<file path="config.mk">
export PLATFORM = asap7
export DESIGN_NAME = fetch_queue
export DESIGN_NICKNAME = d
export VERILOG_FILES = /design/src/rtl/fetch_queue.sv
export SDC_FILE = /design/constraint.sdc
export NUM_CORES = 1
export LEC_CHECK = 0
export BUFFER_PORTS_ARGS = -buffer_cell BUFx4_ASAP7_75t_R
export CORE_MARGIN = 2
export CORE_UTILIZATION = 30
export CORNER = WC
export CTS_BUF_LIST = BUFx4_ASAP7_75t_R
export CTS_CLUSTER_SIZE = 30
export DETAILED_ROUTE_END_ITERATION = 6
export GPL_TIMING_DRIVEN = 0
export PLACE_DENSITY = 0.51
export SLEW_MARGIN = 25
export SYNTH_ARGS = -nofsm -noshare
export SYNTH_HDL_FRONTEND = slang
export SYNTH_SLANG_ARGS = --single-unit
</file>
<file path="constraint.sdc">
# times in ps, capacitances in fF
create_clock -name clk -period 974 [get_ports clk]
set_clock_uncertainty 5 [all_clocks]
set_input_delay 97.4 -clock clk [delete_from_list [all_inputs] [get_ports clk]]
set_output_delay 97.4 -clock clk [all_outputs]
set_load 10 [all_outputs]
</file>
<file path="src/rtl/fetch_queue.sv">
// fetch_queue: owns the fetch PC, issues one prefetch request per cycle and queues {pc, instr, comp} for decode.
// Define FQ_COMPRESSED_EN to accept 16-bit RVC instructions (2-byte PC steps).
module fetch_queue #(
   parameter int unsigned FQ_DEPTH = 2,
   parameter logic [31:0] RESET_PC = 32'h0
) (
   input  logic        clk,
   input  logic        rst,
   input  logic        redir_valid,
   input  logic        redir_fence,
   input  logic [31:0] redir_addr,
   output logic        pf_valid,
   output logic        pf_fence,
   output logic [31:0] pf_addr,
   input  logic [31:0] pf_rdata,
   input  logic        pf_ready,
   output logic        dec_valid,
   input  logic        dec_ready,
   output logic [31:0] dec_pc,
   output logic [31:0] dec_instr,
   output logic        dec_comp
);
   localparam int unsigned N = 1 << FQ_DEPTH;
   localparam logic [FQ_DEPTH:0] FULL = (FQ_DEPTH+1)'(N);
`ifdef FQ_COMPRESSED_EN
   localparam logic [31:0] AMASK = 32'hffff_fffe;
`else
   localparam logic [31:0] AMASK = 32'hffff_fffc;
`endif
   logic [31:0]         pc_q, pc_d;
   logic [FQ_DEPTH:0]   cnt_q, cnt_d;
   logic [FQ_DEPTH-1:0] rd_q, rd_d, wr_q, wr_d;
   logic                fence_q, fence_d;
   logic [31:0]         pc_mem [N];
   logic [31:0]         instr_mem [N];
   logic                comp_mem [N];
   logic                push, pop, comp;
   logic [31:0]         instr;

   always_comb begin
`ifdef FQ_COMPRESSED_EN
      comp = pf_rdata[1:0] != 2'b11;
      instr = comp ? {16'h0, pf_rdata[15:0]} : pf_rdata;
`else
      comp = 1'b0;
      instr = pf_rdata;
`endif
      pf_valid = rst && !redir_valid && cnt_q != FULL;
      pf_fence = rst && fence_q && !redir_valid;
      pf_addr = pc_q;
      // the fence pulse occupies the request slot; its response is discarded
      push = pf_valid && pf_ready && !fence_q;
      dec_valid = rst && cnt_q != '0;
      pop = dec_valid && dec_ready && !redir_valid;
      dec_pc = dec_valid ? pc_mem[rd_q] : '0;
      dec_instr = dec_valid ? instr_mem[rd_q] : '0;
      dec_comp = dec_valid && comp_mem[rd_q];
   end

   always_comb begin
      pc_d = redir_valid ? (redir_addr & AMASK) : push ? pc_q + (comp ? 32'd2 : 32'd4) : pc_q;
      cnt_d = redir_valid ? '0 : cnt_q + (FQ_DEPTH+1)'(push) - (FQ_DEPTH+1)'(pop);
      rd_d = redir_valid ? '0 : rd_q + FQ_DEPTH'(pop);
      wr_d = redir_valid ? '0 : wr_q + FQ_DEPTH'(push);
      fence_d = redir_valid && redir_fence;
   end

   always_ff @(posedge clk) begin
      if (!rst) begin
         pc_q <= RESET_PC & AMASK;
         cnt_q <= '0;
         rd_q <= '0;
         wr_q <= '0;
         fence_q <= 1'b0;
      end else begin
         pc_q <= pc_d;
         cnt_q <= cnt_d;
         rd_q <= rd_d;
         wr_q <= wr_d;
         fence_q <= fence_d;
      end
      if (push) begin
         pc_mem[wr_q] <= pc_q;
         instr_mem[wr_q] <= instr;
         comp_mem[wr_q] <= comp;
      end
   end
endmodule

</file>
Word-level counts from Yosys, hierarchy flattened
Memories as Yosys holds them, arrays and structs flattened. A register that Yosys moved wholly into a read port is not among the register bits. Index checks and enable logic that the tools add are counted.

Bits of input ports: 70. Register bits: 40. RAM bits: 256. Output and inout port bits: 100. Logic and storage cells: 39. Memories kept: 2.

Bitwise operators: 1. Reductions and logical operators: 16. Mux-type cells: 8. Add/subtract/negate cells: 5. Equality and inequality tests: 1.

Memories: instr_mem (words 4, width 32, rd ports 1, clocked after Yosys merged registers in 1, wr ports 1, RTL line 35) `logic [31:0] instr_mem [N];`; pc_mem (words 4, width 32, rd ports 1, clocked after Yosys merged registers in 1, wr ports 1, RTL line 34) `logic [31:0] pc_mem [N];`.

Operator list (number): 32-bit 2-to-1 mux (4); 32-bit by 3-bit adder with 32-bit output, second input constant (1); 1-bit logical AND (10); 2-bit by 1-bit adder with 2-bit output (2); 2-bit 2-to-1 mux (2); 3-bit by 1-bit adder with 3-bit output (1); 3-bit != test, second input constant (1); 3-bit nonzero test (1); 3-bit by 1-bit subtractor with 3-bit output (1); 1-bit zero test (2); 1-bit 2-to-1 mux (2); 2-bit nonzero test (1); 2-bit OR reduction (1); 1-bit logical AND, second input constant (1); 1-bit inverter (1).

Depth between registers and ports, before layout
Gate-level depths: netlist (run 1).

Depth in word-level cells: 7. Gate-level depth with buffers: 10. Gate-level depth less buffers: 8.

Worst setup path before layout (run 1)
No wires, ideal clock.

Kind: reg2reg. Start: reg cnt_q[1]. End: reg cnt_q[2]. Setup slack: 430.0 ps. Path buffers: 2. Arrival: 510.9 ps. Period minus slack after synthesis: 544.0 ps. Stages on the path, launching flop included: 11. Required time: 940.9 ps. Cell sequence: DFFHQNx1 -> INVx1 -> OR3x1 -> BUFx2 -> BUFx2 -> AND3x1 -> OA21x2 -> FAx1 -> XNOR2x2 -> XNOR2x2 -> AND2x2.

Cells in the longest elaborated chain, start to end: 6.

RTL lines: start, declared (RTL line 31) `logic [FQ_DEPTH:0] cnt_q, cnt_d;`; start signal, assigned (RTL line 77) `cnt_q <= cnt_d;`; 3-bit != test (RTL line 48) `pf_valid = rst && !redir_valid && cnt_q != FULL;`; 1-bit logical AND (RTL line 48); 1-bit logical AND (2 in a row) (RTL line 52) `push = pf_valid && pf_ready && !fence_q;`; 3-bit by 1-bit adder with 3-bit output (RTL line 62) `cnt_d = redir_valid ? '0 : cnt_q + (FQ_DEPTH+1)'(push) - (FQ_DEPTH+1)'(pop);`; 3-bit by 1-bit subtractor with 3-bit output * (RTL line 62).

Mark *: on every way between the ends. The rest lies on a longest branch, timed or not. A chain may end at the register's enable or synchronous reset.

==> metrics.csv, run 1 <==
stage,metric,value,unit
status,outcome,"complete, no violations",
clocking,CTS tree,done,
detailed_routing,detailed-route DRC error count,0,
detailed_routing,ANT nets after route,0,
yosys,"Avg Cell Area, Syn",0.123,µm²
timing,worst rel slew slack,64.3,%
pwr,LEAKAGE,3350,nW
yosys,Async SR Flop Fraction,0,%
yosys,synthesized area,202,µm²
global_routing,GRT Overall Usage,7.55,%
timing,Setup TNS,0,ps
detailed_routing,1st-pass router iterations,4,
global_routing,grt peak-use layer,M2,
timing,post-layout min period,722,ps
setup_path,CP Launch Type,flip-flop,
detailed_routing,vias per std cell,7.11,
die,die footprint,896,µm²
place,PortBufs,162,
global_routing,GR Util M3,14.6,%
yosys,Synth Register Bits,286,
final_layout,fraction of layout instances using a drive strength above 1,45.8,%
final_layout,Area growth syn-to-layout,17.8,%
die,die width,29.9,µm
detailed_routing,Starting DRT DRC Count,303,
pwr,Pwr Density,2750,nW/µm²
detailed_routing,routed len/inst,2.67,µm
pwr,maximum VDD drop,0.785,mV
die,Site Rows,95,
clocking,CTS H-tree depth,2,
setup_path,Crit Path Class,reg2out,
yosys,Synth Instances,1635,
global_routing,GRT overflow,0,
die,Core ar.,663,µm²
clocking,"Clk pin slew, worst setup/hold paths",27,ps
clocking,worst skew pair latency,152,ps
setup_path,arrival time at the worst endpoint,620,ps
clocking,TritonCTS Buffers,54,
timing,worst-margin pin slew,114,ps
place,gpl congestion,0.554,
global_routing,largest net degree at the start of global routing,16,
final_layout,n_diodes,0,
final_layout,fin nets,1988,
clocking,CTS root buf,BUFx4,
global_routing,first-pass GRT wire length,8460,µm
detailed_routing,final WL,5820,µm
clocking,post-CTS setup buffers,0,
global_routing,vias in the first global route,13900,
setup_path,critical path data required time,872,ps
flow_run,max-cap viol count,0,
die,Die Span Y,29.9,µm
yosys,synth warn,1,
yosys,register area share after synthesis,41.4,%
detailed_routing,M3 routed WL,2660,µm
yosys,top_reg_cell synth,DFFHQNx1,
timing,WHS,17.1,ps
final_layout,"commonest non-fill, non-tap cell in the layout",DFFHQNx1,
setup_path,Reg2Reg Setup Slack,380,ps
setup_path,CP Capture Type,output port,
global_routing,GR Util M2,18.0,%
detailed_routing,WL M4,501,µm
timing,Max Clock Freq,1.38,GHz
min_path,Hold Path Class,in2reg,
global_routing,GR Util M4,2.50,%
timing,Hold Fails Final Rpt,0,
detailed_routing,vias post-DR,15500,
setup_path,CP max FO,10,
clocking,cts repair resizes,0,
clocking,"Hold-fix buffers, CTS",35,
die,Initial Utilization,30.4,%
detailed_routing,WL M2,2470,µm
setup_path,R2R cell count,10,
final_layout,"commonest non-fill, non-tap cells in the layout","286 x DFFHQNx1, 233 x BUFx4, 226 x NAND2x1, 212 x BUFx2, 177 x OA21x2",
die,I/O pin total,170,
clocking,CTS sink count,286,
timing,Max Transition Viols Final,0,
min_path,hold path depth,3,
timing,final setup fails,0,
clocking,Bufs on Longest Clock Path,3,
place,HPWL after detailed placement,4200,µm
timing,Tcrit/Tclk final,74.1,%
yosys,Synth cell types,29,
timing,RSZ-0062 raised after global routing,no,
[cell type report]
cell class                 instances  area, µm²
fill                            3292        426
clock buffer                      71       7.25
multi-input combinational       1016       98.9
clock inverter                     8      0.554
sequential                       286       83.4
tie                                5      0.219
tap                              238       6.94
buffer                           159       11.8
timing repair buffer             222       20.9
inverter                         173       7.57
[power breakdown]
part	leakage (nW)	internal [W]	switching [W]	total [W]
Clock	125	0.000103	0.000101	0.000204
Combinational	2410	0.0000614	0.0000489	0.000113
Sequential	813	0.000315	0.0000204	0.000336
Total	3350	0.000479	0.000170	0.000653
[routing by layer]
layer  share of wire (%)  vias up
M3                    46      796
M7                     0        -
M4                   8.6      155
M2                    42     8551
M6                     0        0
M1                     -     5973
M5                   3.2        2
[logic make-up after synthesis]
logic type	count (synthesis)	synth area share [%]
other	1	0.0217
AOI/OAI and AO/OA	513	26.6
buffers and inverters	332	9.58
xor gates and xnor gates	4	0.318
adders and majority gates	1	0.101
and+or+nand+nor	498	22.0
DFF	286	41.4
[synth_stat cells, types with 13 or more instances]
cell	instances	area, µm²
INVx1	173	7.57
OR3x1	22	1.92
OA21x2	177	18.1
AOI21x1	30	3.50
AND3x1	22	1.92
AO22x1	13	1.71
OA211x2	134	15.6
AND2x2	108	9.45
NOR2x1	79	6.91
BUFx2	152	11.1
OR4x1	19	1.94
DFFHQNx1	286	83.4
AO32x1	20	2.33
AO21x1	132	11.5
NAND2x1	226	19.8
[registers in the layout (all words and copies together), names as in the netlist]
register and cells:
instr_mem 128, pc_mem 120, pf_addr 30, cnt_q 3
rd_q 2, wr_q 2, fence_q 1
[worst paths after layout]
check | startpoint | end
min reg2reg | pc_mem[1][19] | pc_mem[1][19]
max reg2reg | cnt_q[0] | cnt_q[2]
max | rd_q[1] | dec_pc[4]
min | pf_rdata[7] | instr_mem[0][7]
[per-stage QoR]
stage	worst slack [ps]	cell area [µm²]	power [W]	cells	util [%]
after floorplan	430	202	0.000432	1639	-
after global placement	379	225	0.000454	2039	34.0
after detailed placement	374	225	0.000455	2039	34.0
after CTS	242	236	0.000655	2153	35.5
after global routing	217	237	0.000675	2178	35.8
final	252	237	0.000653	2178	35.8
[critical path: stages (launching register included)]
cell      delay (ps)
DFFHQNx1          74
BUFx2             48
BUFx2             74
BUFx2             88
NAND2x1           23
OA211x2           54
OA21x2            43
BUFx4             58
Power figures use the tool's default switching activity.
==> run 2: changes to the inputs <==
--- a/config.mk
+++ b/config.mk
@@ -5,6 +5,7 @@
 export SDC_FILE = /design/constraint.sdc
 export NUM_CORES = 1
 export LEC_CHECK = 0
+export ABC_AREA = 1
 export BUFFER_PORTS_ARGS = -buffer_cell BUFx4_ASAP7_75t_R
 export CORE_MARGIN = 2
 export CORE_UTILIZATION = 30
@@ -13,7 +14,7 @@
 export CTS_CLUSTER_SIZE = 30
 export DETAILED_ROUTE_END_ITERATION = 6
 export GPL_TIMING_DRIVEN = 0
-export PLACE_DENSITY = 0.51
+export PLACE_DENSITY = 0.53
 export SLEW_MARGIN = 25
 export SYNTH_ARGS = -nofsm -noshare
 export SYNTH_HDL_FRONTEND = slang
==> constraint.sdc (replaced) <==
# times in ps, capacitances in fF
create_clock -name clk -period 633 [get_ports clk]
set_clock_uncertainty 5 [all_clocks]
set_input_delay 63.3 -clock clk [delete_from_list [all_inputs] [get_ports clk]]
set_output_delay 63.3 -clock clk [all_outputs]
set_load 10 [all_outputs]
==> run 2 against run 1 <==
  * Critical path depth grew 1
  * Cell count is 1.2% lower
  * Die area decreased by 1.5%
  * Clock-buffer cell count grew 12
  * Synthesized area down 1.7%
  * Worst hold slack got worse by 2.2 ps
  * Clock power rose by 70%
  * Critical path type unchanged
  * Setup slack worse by 230 ps
==> metrics.csv, run 2 <==
stage,metric,value,unit
final_layout,sequential cell area,83.4,µm²
final_layout,multi-input gate area in the final layout,99.7,µm²
yosys,"top cells by count, synth","376 x AO21x1, 286 x DFFHQNx1, 155 x NAND2x1",
setup_path,critical path data required time,565,ps
yosys,Async SR Flop Fraction,0,%
timing,worst-margin pin slew,150,ps
min_path,hold endpoint,rd_q[0],
detailed_routing,vias post-DR,15100,
yosys,largest cells by area after synthesis,"DFFHQNx1 42%, AO21x1 17%, OAI21x1 8.1%",
clocking,CTS sink count,286,
setup_path,arrival time at the worst endpoint,538,ps
yosys,Synth cell types,33,
timing,final setup fails,0,
die,Core ar.,651,µm²
setup_path,CP max FO,10,
yosys,"count leader, synth",AO21x1,
timing,post-layout min period,607,ps
setup_path,reg-to-reg startpoint,pf_addr[2],
setup_path,crit-path most repeated cell,NAND2x1,
global_routing,GRT Overall Usage,7.37,%
timing,Max Clock Freq,1.65,GHz
yosys,Synth Register Bits,286,
yosys,Synth Instances,1477,
yosys,synth warn,1,
detailed_routing,1st-pass router iterations,4,
min_path,hold_sp,dec_ready,
detailed_routing,Max Used Layer,M5,
detailed_routing,detailed-route DRC error count,0,
final_layout,n_diodes,0,
global_routing,largest net degree at the start of global routing,14,
clocking,TritonCTS Buffers,54,
clocking,CTS H-tree depth,2,
final_layout,fraction of layout instances using a drive strength above 1,31.8,%
detailed_routing,M3 routed WL,2540,µm
clocking,"Clk pin slew, worst setup/hold paths",27,ps
place,PortBufs,160,
detailed_routing,ANT nets after route,0,
yosys,top_reg_cell synth,DFFHQNx1,
setup_path,Crit Path Class,reg2out,
global_routing,GRT overflow,0,
yosys,register area share after synthesis,42.1,%
pwr,total chip power,0.00102,W
final_layout,max reg flops,128,
die,die footprint,882,µm²
die,Die Span Y,29.7,µm
die,I/O pin total,170,
flow_run,max-cap viol count,0,
pwr,maximum VDD drop,1.35,mV
detailed_routing,WL M4,455,µm
final_layout,Area growth syn-to-layout,23.6,%
final_layout,"commonest non-fill, non-tap cell in the layout",AO21x1,
setup_path,cells along the critical path,NAND2x1 -> INVx1 -> NAND2x1 -> AND2x2 -> INVx5 -> BUFx6f -> AOI21x1 -> BUFx4,
final_layout,fill count,3191,
die,Initial Utilization,30.4,%
setup_path,max incr delay on CP,87,ps
place,gpl congestion,0.547,
timing,worst rel slew slack,53.2,%
final_layout,Biggest register,instr_mem,
min_path,hold path depth,5,
detailed_routing,vias per std cell,7.01,
yosys,"Avg Cell Area, Syn",0.134,µm²
clocking,CTS root buf,BUFx4,
pwr,Pwr Density,4170,nW/µm²
global_routing,vias in the first global route,13700,
detailed_routing,routed len/inst,2.61,µm
status,outcome,"complete, no violations",
setup_path,R2R cell count,9,
timing,Max Transition Viols Final,0,
yosys,Yosys top cell area share,42.1,%
die,Site Rows,94,
final_layout,"commonest non-fill, non-tap cells in the layout","376 x AO21x1, 286 x DFFHQNx1, 230 x BUFx4, 221 x BUFx2, 155 x NAND2x1",
setup_path,"Max stage delay cell, worst path",DFFHQNx1,
timing,Tcrit/Tclk final,95.8,%
pwr,LEAKAGE,3420,nW
clocking,Bufs on Longest Clock Path,3,
setup_path,CP Capture Type,output port,
final_layout,post-layout util,37.6,%
detailed_routing,WL M2,2460,µm
global_routing,first-pass GRT wire length,8190,µm
final_layout,fin nets,1945,
setup_path,CP Launch Type,flip-flop,
setup_path,crit path buf inv count,4,
yosys,Synth area leader,DFFHQNx1,
setup_path,Reg2Reg Setup Slack,127,ps
yosys,synthesized area,198,µm²
die,die width,29.7,µm
min_path,Hold Path Class,in2reg,
detailed_routing,final WL,5610,µm
timing,Hold Fails Final Rpt,0,
place,HPWL after detailed placement,3900,µm
setup_path,"CP delay by family, top",buffers and inverters,
clocking,worst skew pair latency,151,ps
detailed_routing,Starting DRT DRC Count,220,
clocking,CTS tree,done,
setup_path,end of the worst register-to-register path,pf_addr[19],
run 2: repair_timing:
| item | in CTS | in global routing |
|---|---|---|
| setup buffers | 1 | 0 |
| endpoints found under the setup margin | 62 | 62 |
| resized for setup | 33 | 32 |
| cloned | 0 | 0 |
| hold buffers | 156 | 20 |
| hold endpoints to repair | 162 | 31 |
run 2: logic make-up after synthesis:
logic type,Yosys count,share of synthesized area [%]
compound gates,646,32.8
fa+ha+maj,1,0.103
simple gates,368,17.1
other cells,1,0.0221
buf+inv,171,7.57
xor+xnor,4,0.324
flops,286,42.1
run 2: how the worst max path moves through the flow:
stage          cells past startpoint     start           end
2_1_floorplan                      7  cnt_q[1]  dec_instr[0]
3_3_place_gp                       8  cnt_q[1]    dec_pc[23]
3_5_place_dp                       8  cnt_q[1]    dec_pc[23]
4_1_cts                            8  cnt_q[0]     dec_pc[4]
5_1_grt                            8  cnt_q[0]  dec_instr[2]
6_report                           8  cnt_q[0]  dec_instr[3]
run 2: layout make-up:
cell class              count  share of cell area, %
well taps                 236                   2.81
clock inverters            14                  0.339
repair buffers            337                   12.0
inverters                  52                   1.14
clock buffers              83                   3.46
multi-input cells        1019                   40.7
flip-flops and latches    286                   34.0
tie cells                   5                 0.0893
plain buffers             119                   5.37
run 2: tightest hold or removal path, stage by stage:
cell	delay, ps
BUFx4	36
AND3x1	31
INVx1	22
NAND2x1	14
AND3x1	24
run 2: routing by layer:
layer / up-vias / GRT usage [%]
M1: 5802 / -
M2: 8395 / 18.0
M3: 723 / 14.0
M4: 162 / 2.32
M5: 0 / 1.65
M6: 0 / 0
M7: - / 0
run 2: report_power, final:
group / internal (W) / switching, W
clock network: 0.000186 / 0.000161
logic: 0.0000828 / 0.0000782
registers: 0.000482 / 0.0000272
total: 0.000751 / 0.000267
run 2: stage by stage:
step	std cells	hold slack, ps	setup WS (ps)	setup TNS [ps]	cell area (µm²)
floorplan	1481	63.2	112	0	198
global placement	1877	69.5	65.0	0	222
detailed placement	1877	70.3	64.0	0	222
CTS	2131	0.0711	0.699	0	243
global route	2151	0.0411	-3.37	-10.4	245
finish	2151	14.9	26.5	0	245
==> run 3: changes to the inputs <==
--- a/config.mk
+++ b/config.mk
@@ -8,13 +8,13 @@
 export ABC_AREA = 1
 export BUFFER_PORTS_ARGS = -buffer_cell BUFx4_ASAP7_75t_R
 export CORE_MARGIN = 2
-export CORE_UTILIZATION = 30
+export CORE_UTILIZATION = 55
 export CORNER = WC
 export CTS_BUF_LIST = BUFx4_ASAP7_75t_R
 export CTS_CLUSTER_SIZE = 30
 export DETAILED_ROUTE_END_ITERATION = 6
 export GPL_TIMING_DRIVEN = 0
-export PLACE_DENSITY = 0.53
+export PLACE_DENSITY = 0.83
 export SLEW_MARGIN = 25
 export SYNTH_ARGS = -nofsm -noshare
 export SYNTH_HDL_FRONTEND = slang
==> run 3 against run 2 <==
  * Register-to-register slack got worse by 3 ps
  * Core utilization up 30 points
  * Worst hold slack worse by 2.7 ps
  * Via count fell by 0.58%
  * Fmax hardly changed
  * Routed wire length fell by 13%
  * Largest power group unchanged
==> metrics.csv, run 3 (synthesis results as in run 2) <==
stage,metric,value,unit
detailed_routing,routed len/inst,2.42,µm
final_layout,"commonest non-fill, non-tap cell in the layout",AO21x1,
final_layout,multi-input gate area in the final layout,99.7,µm²
timing,Max Clock Freq,1.65,GHz
timing,Max Transition Viols Final,0,
place,HPWL after detailed placement,3360,µm
global_routing,GRT overflow,0,
flow_run,max-cap viol count,0,
setup_path,arrival time at the worst endpoint,538,ps
final_layout,Area growth syn-to-layout,20.1,%
setup_path,CP Capture Type,output port,
detailed_routing,vias post-DR,15000,
min_path,hold_sp,redir_addr[31],
timing,Tcrit/Tclk final,95.8,%
timing,worst rel slew slack,53.2,%
die,Site Rows,69,
die,I/O pin total,170,
clocking,CTS tree,done,
min_path,Hold Path Class,in2reg,
setup_path,crit-path most repeated cell,NAND2x1,
pwr,Pwr Density,4100,nW/µm²
final_layout,fin nets,1914,
final_layout,max reg flops,128,
setup_path,CP max FO,10,
setup_path,"Max stage delay cell, worst path",DFFHQNx1,
global_routing,first-pass GRT wire length,7490,µm
detailed_routing,1st-pass router iterations,4,
timing,RSZ-0062 raised after global routing,yes,
pwr,maximum VDD drop,1.36,mV
detailed_routing,WL M2,1750,µm
final_layout,fraction of layout instances using a drive strength above 1,30.2,%
setup_path,critical path data required time,565,ps
detailed_routing,detailed-route DRC error count,0,
timing,post-layout min period,606,ps
place,gpl congestion,0.576,
clocking,CTS H-tree depth,2,
pwr,Sw Share,26.1,%
final_layout,sequential cell area,83.4,µm²
global_routing,GRT Overall Usage,10.8,%
pwr,LEAKAGE,3340,nW
setup_path,Crit Path Class,reg2out,
pwr,Pint,0.000718,W
pwr,sequential share of power,52.3,%
min_path,hold path depth,5,
die,Core ar.,352,µm²
die,Initial Utilization,56.3,%
clocking,Bufs on Longest Clock Path,3,
clocking,"Clk pin slew, worst setup/hold paths",27,ps
place,PortBufs,160,
clocking,TritonCTS Buffers,50,
detailed_routing,vias per std cell,7.46,
detailed_routing,final WL,4860,µm
final_layout,fill count,1702,
die,die width,23.0,µm
detailed_routing,Starting DRT DRC Count,198,
die,Die Span Y,23.0,µm
setup_path,max incr delay on CP,89,ps
final_layout,Biggest register,instr_mem,
pwr,Logic pwr share,16.4,%
global_routing,vias in the first global route,13900,
setup_path,reg-to-reg startpoint,pf_addr[3],
clocking,CTS sink count,286,
final_layout,"commonest non-fill, non-tap cells in the layout","376 x AO21x1, 286 x DFFHQNx1, 229 x BUFx4, 205 x BUFx2, 155 x NAND2x1",
detailed_routing,ANT nets after route,0,
setup_path,cells along the critical path,NAND2x1 -> INVx1 -> NAND2x1 -> AND2x2 -> INVx3 -> BUFx4f -> AOI21x1 -> BUFx4,
final_layout,n_diodes,0,
detailed_routing,M3 routed WL,2370,µm
setup_path,Reg2Reg Setup Slack,124,ps
global_routing,largest net degree at the start of global routing,13,
timing,WHS,12.2,ps
setup_path,Worst setup startpoint,cnt_q[0],
pwr,Clock power frac,31.3,%
timing,worst-margin pin slew,150,ps
timing,final setup fails,0,
pwr,switching power,0.000254,W
setup_path,R2R cell count,9,
clocking,worst skew pair latency,146,ps
die,die footprint,528,µm²
clocking,CTS root buf,BUFx4,
timing,Setup TNS,0,ps
detailed_routing,WL M4,608,µm
setup_path,CP Launch Type,flip-flop,
status,outcome,"complete, no violations",
timing,Hold Fails Final Rpt,0,
==> run 3: cell types whose count changed in the layout (fill, tap and decap cells not counted), moves of 3 or more <==
cell	before	now
BUFx2	221	205
BUFx4f	15	7
BUFx3	45	36
INVx2	31	28
BUFx6f	13	7
==> run 3: per-stage QoR <==
stage	power, W	instance area [µm²]	setup WS, ps	std cells	utilization [%]
floorplan	0.000638	198	112	1481	-
global placement	0.000668	219	98.4	1779	62.1
detailed placement	0.000671	219	98.0	1779	62.1
CTS	0.000973	236	5.65	1988	67.0
global route	0.00100	238	-1.36	2009	67.6
finish	0.000976	238	26.7	2009	67.6
==> run 3: what timing repair did <==
action	4_1_cts	5_1_grt
setup buffers	1	0
hold endpoints to repair	161	22
setup endpoints to repair	62	60
hold buffers	128	21
resized for setup	12	19
pin swaps	0	0
==> run 3: power by group through the flow <==
stage / Sequential [W] / Combinational, W / Clock (W)
after floorplan: 0.000522 / 0.000117 / 0
after global placement: 0.000524 / 0.000145 / 0
after detailed placement: 0.000525 / 0.000146 / 0
after CTS: 0.000510 / 0.000157 / 0.000305
after global routing: 0.000512 / 0.000166 / 0.000323
final: 0.000510 / 0.000160 / 0.000306
==> run 3: metal layers <==
layer	share of wire (%)	global-route usage (%)
M7	0	0
M6	0	0
M5	2.8	2.13
M4	13	3.96
M3	49	21.9
M2	36	24.6
==> run 3: final timing paths <==
check / to
setup / recovery: dec_instr[28]
hold / removal: pf_addr[31]
setup reg to reg: pf_addr[19]
hold reg to reg: pc_mem[0][26]
==> run 3: cell type report <==
class / instances / share of cell area (%)
repair buffers: 310 / 11.5
clock inverters: 10 / 0.245
plain buffers: 119 / 5.39
flip-flops and latches: 286 / 35.0
tie cells: 5 / 0.0919
inverters: 52 / 1.16
multi-input cells: 1019 / 41.9
well taps: 138 / 1.69
clock buffers: 70 / 3.00
==> run 3: worst max-delay path, delay by kind of cell, from the launching register on <==
kind / cells / cell delay, ps
AO/OA/AOI/OAI: 1 / 29
buffers and inverters: 4 / 164
AND/OR/NAND/NOR: 3 / 102
flip-flops: 1 / 89
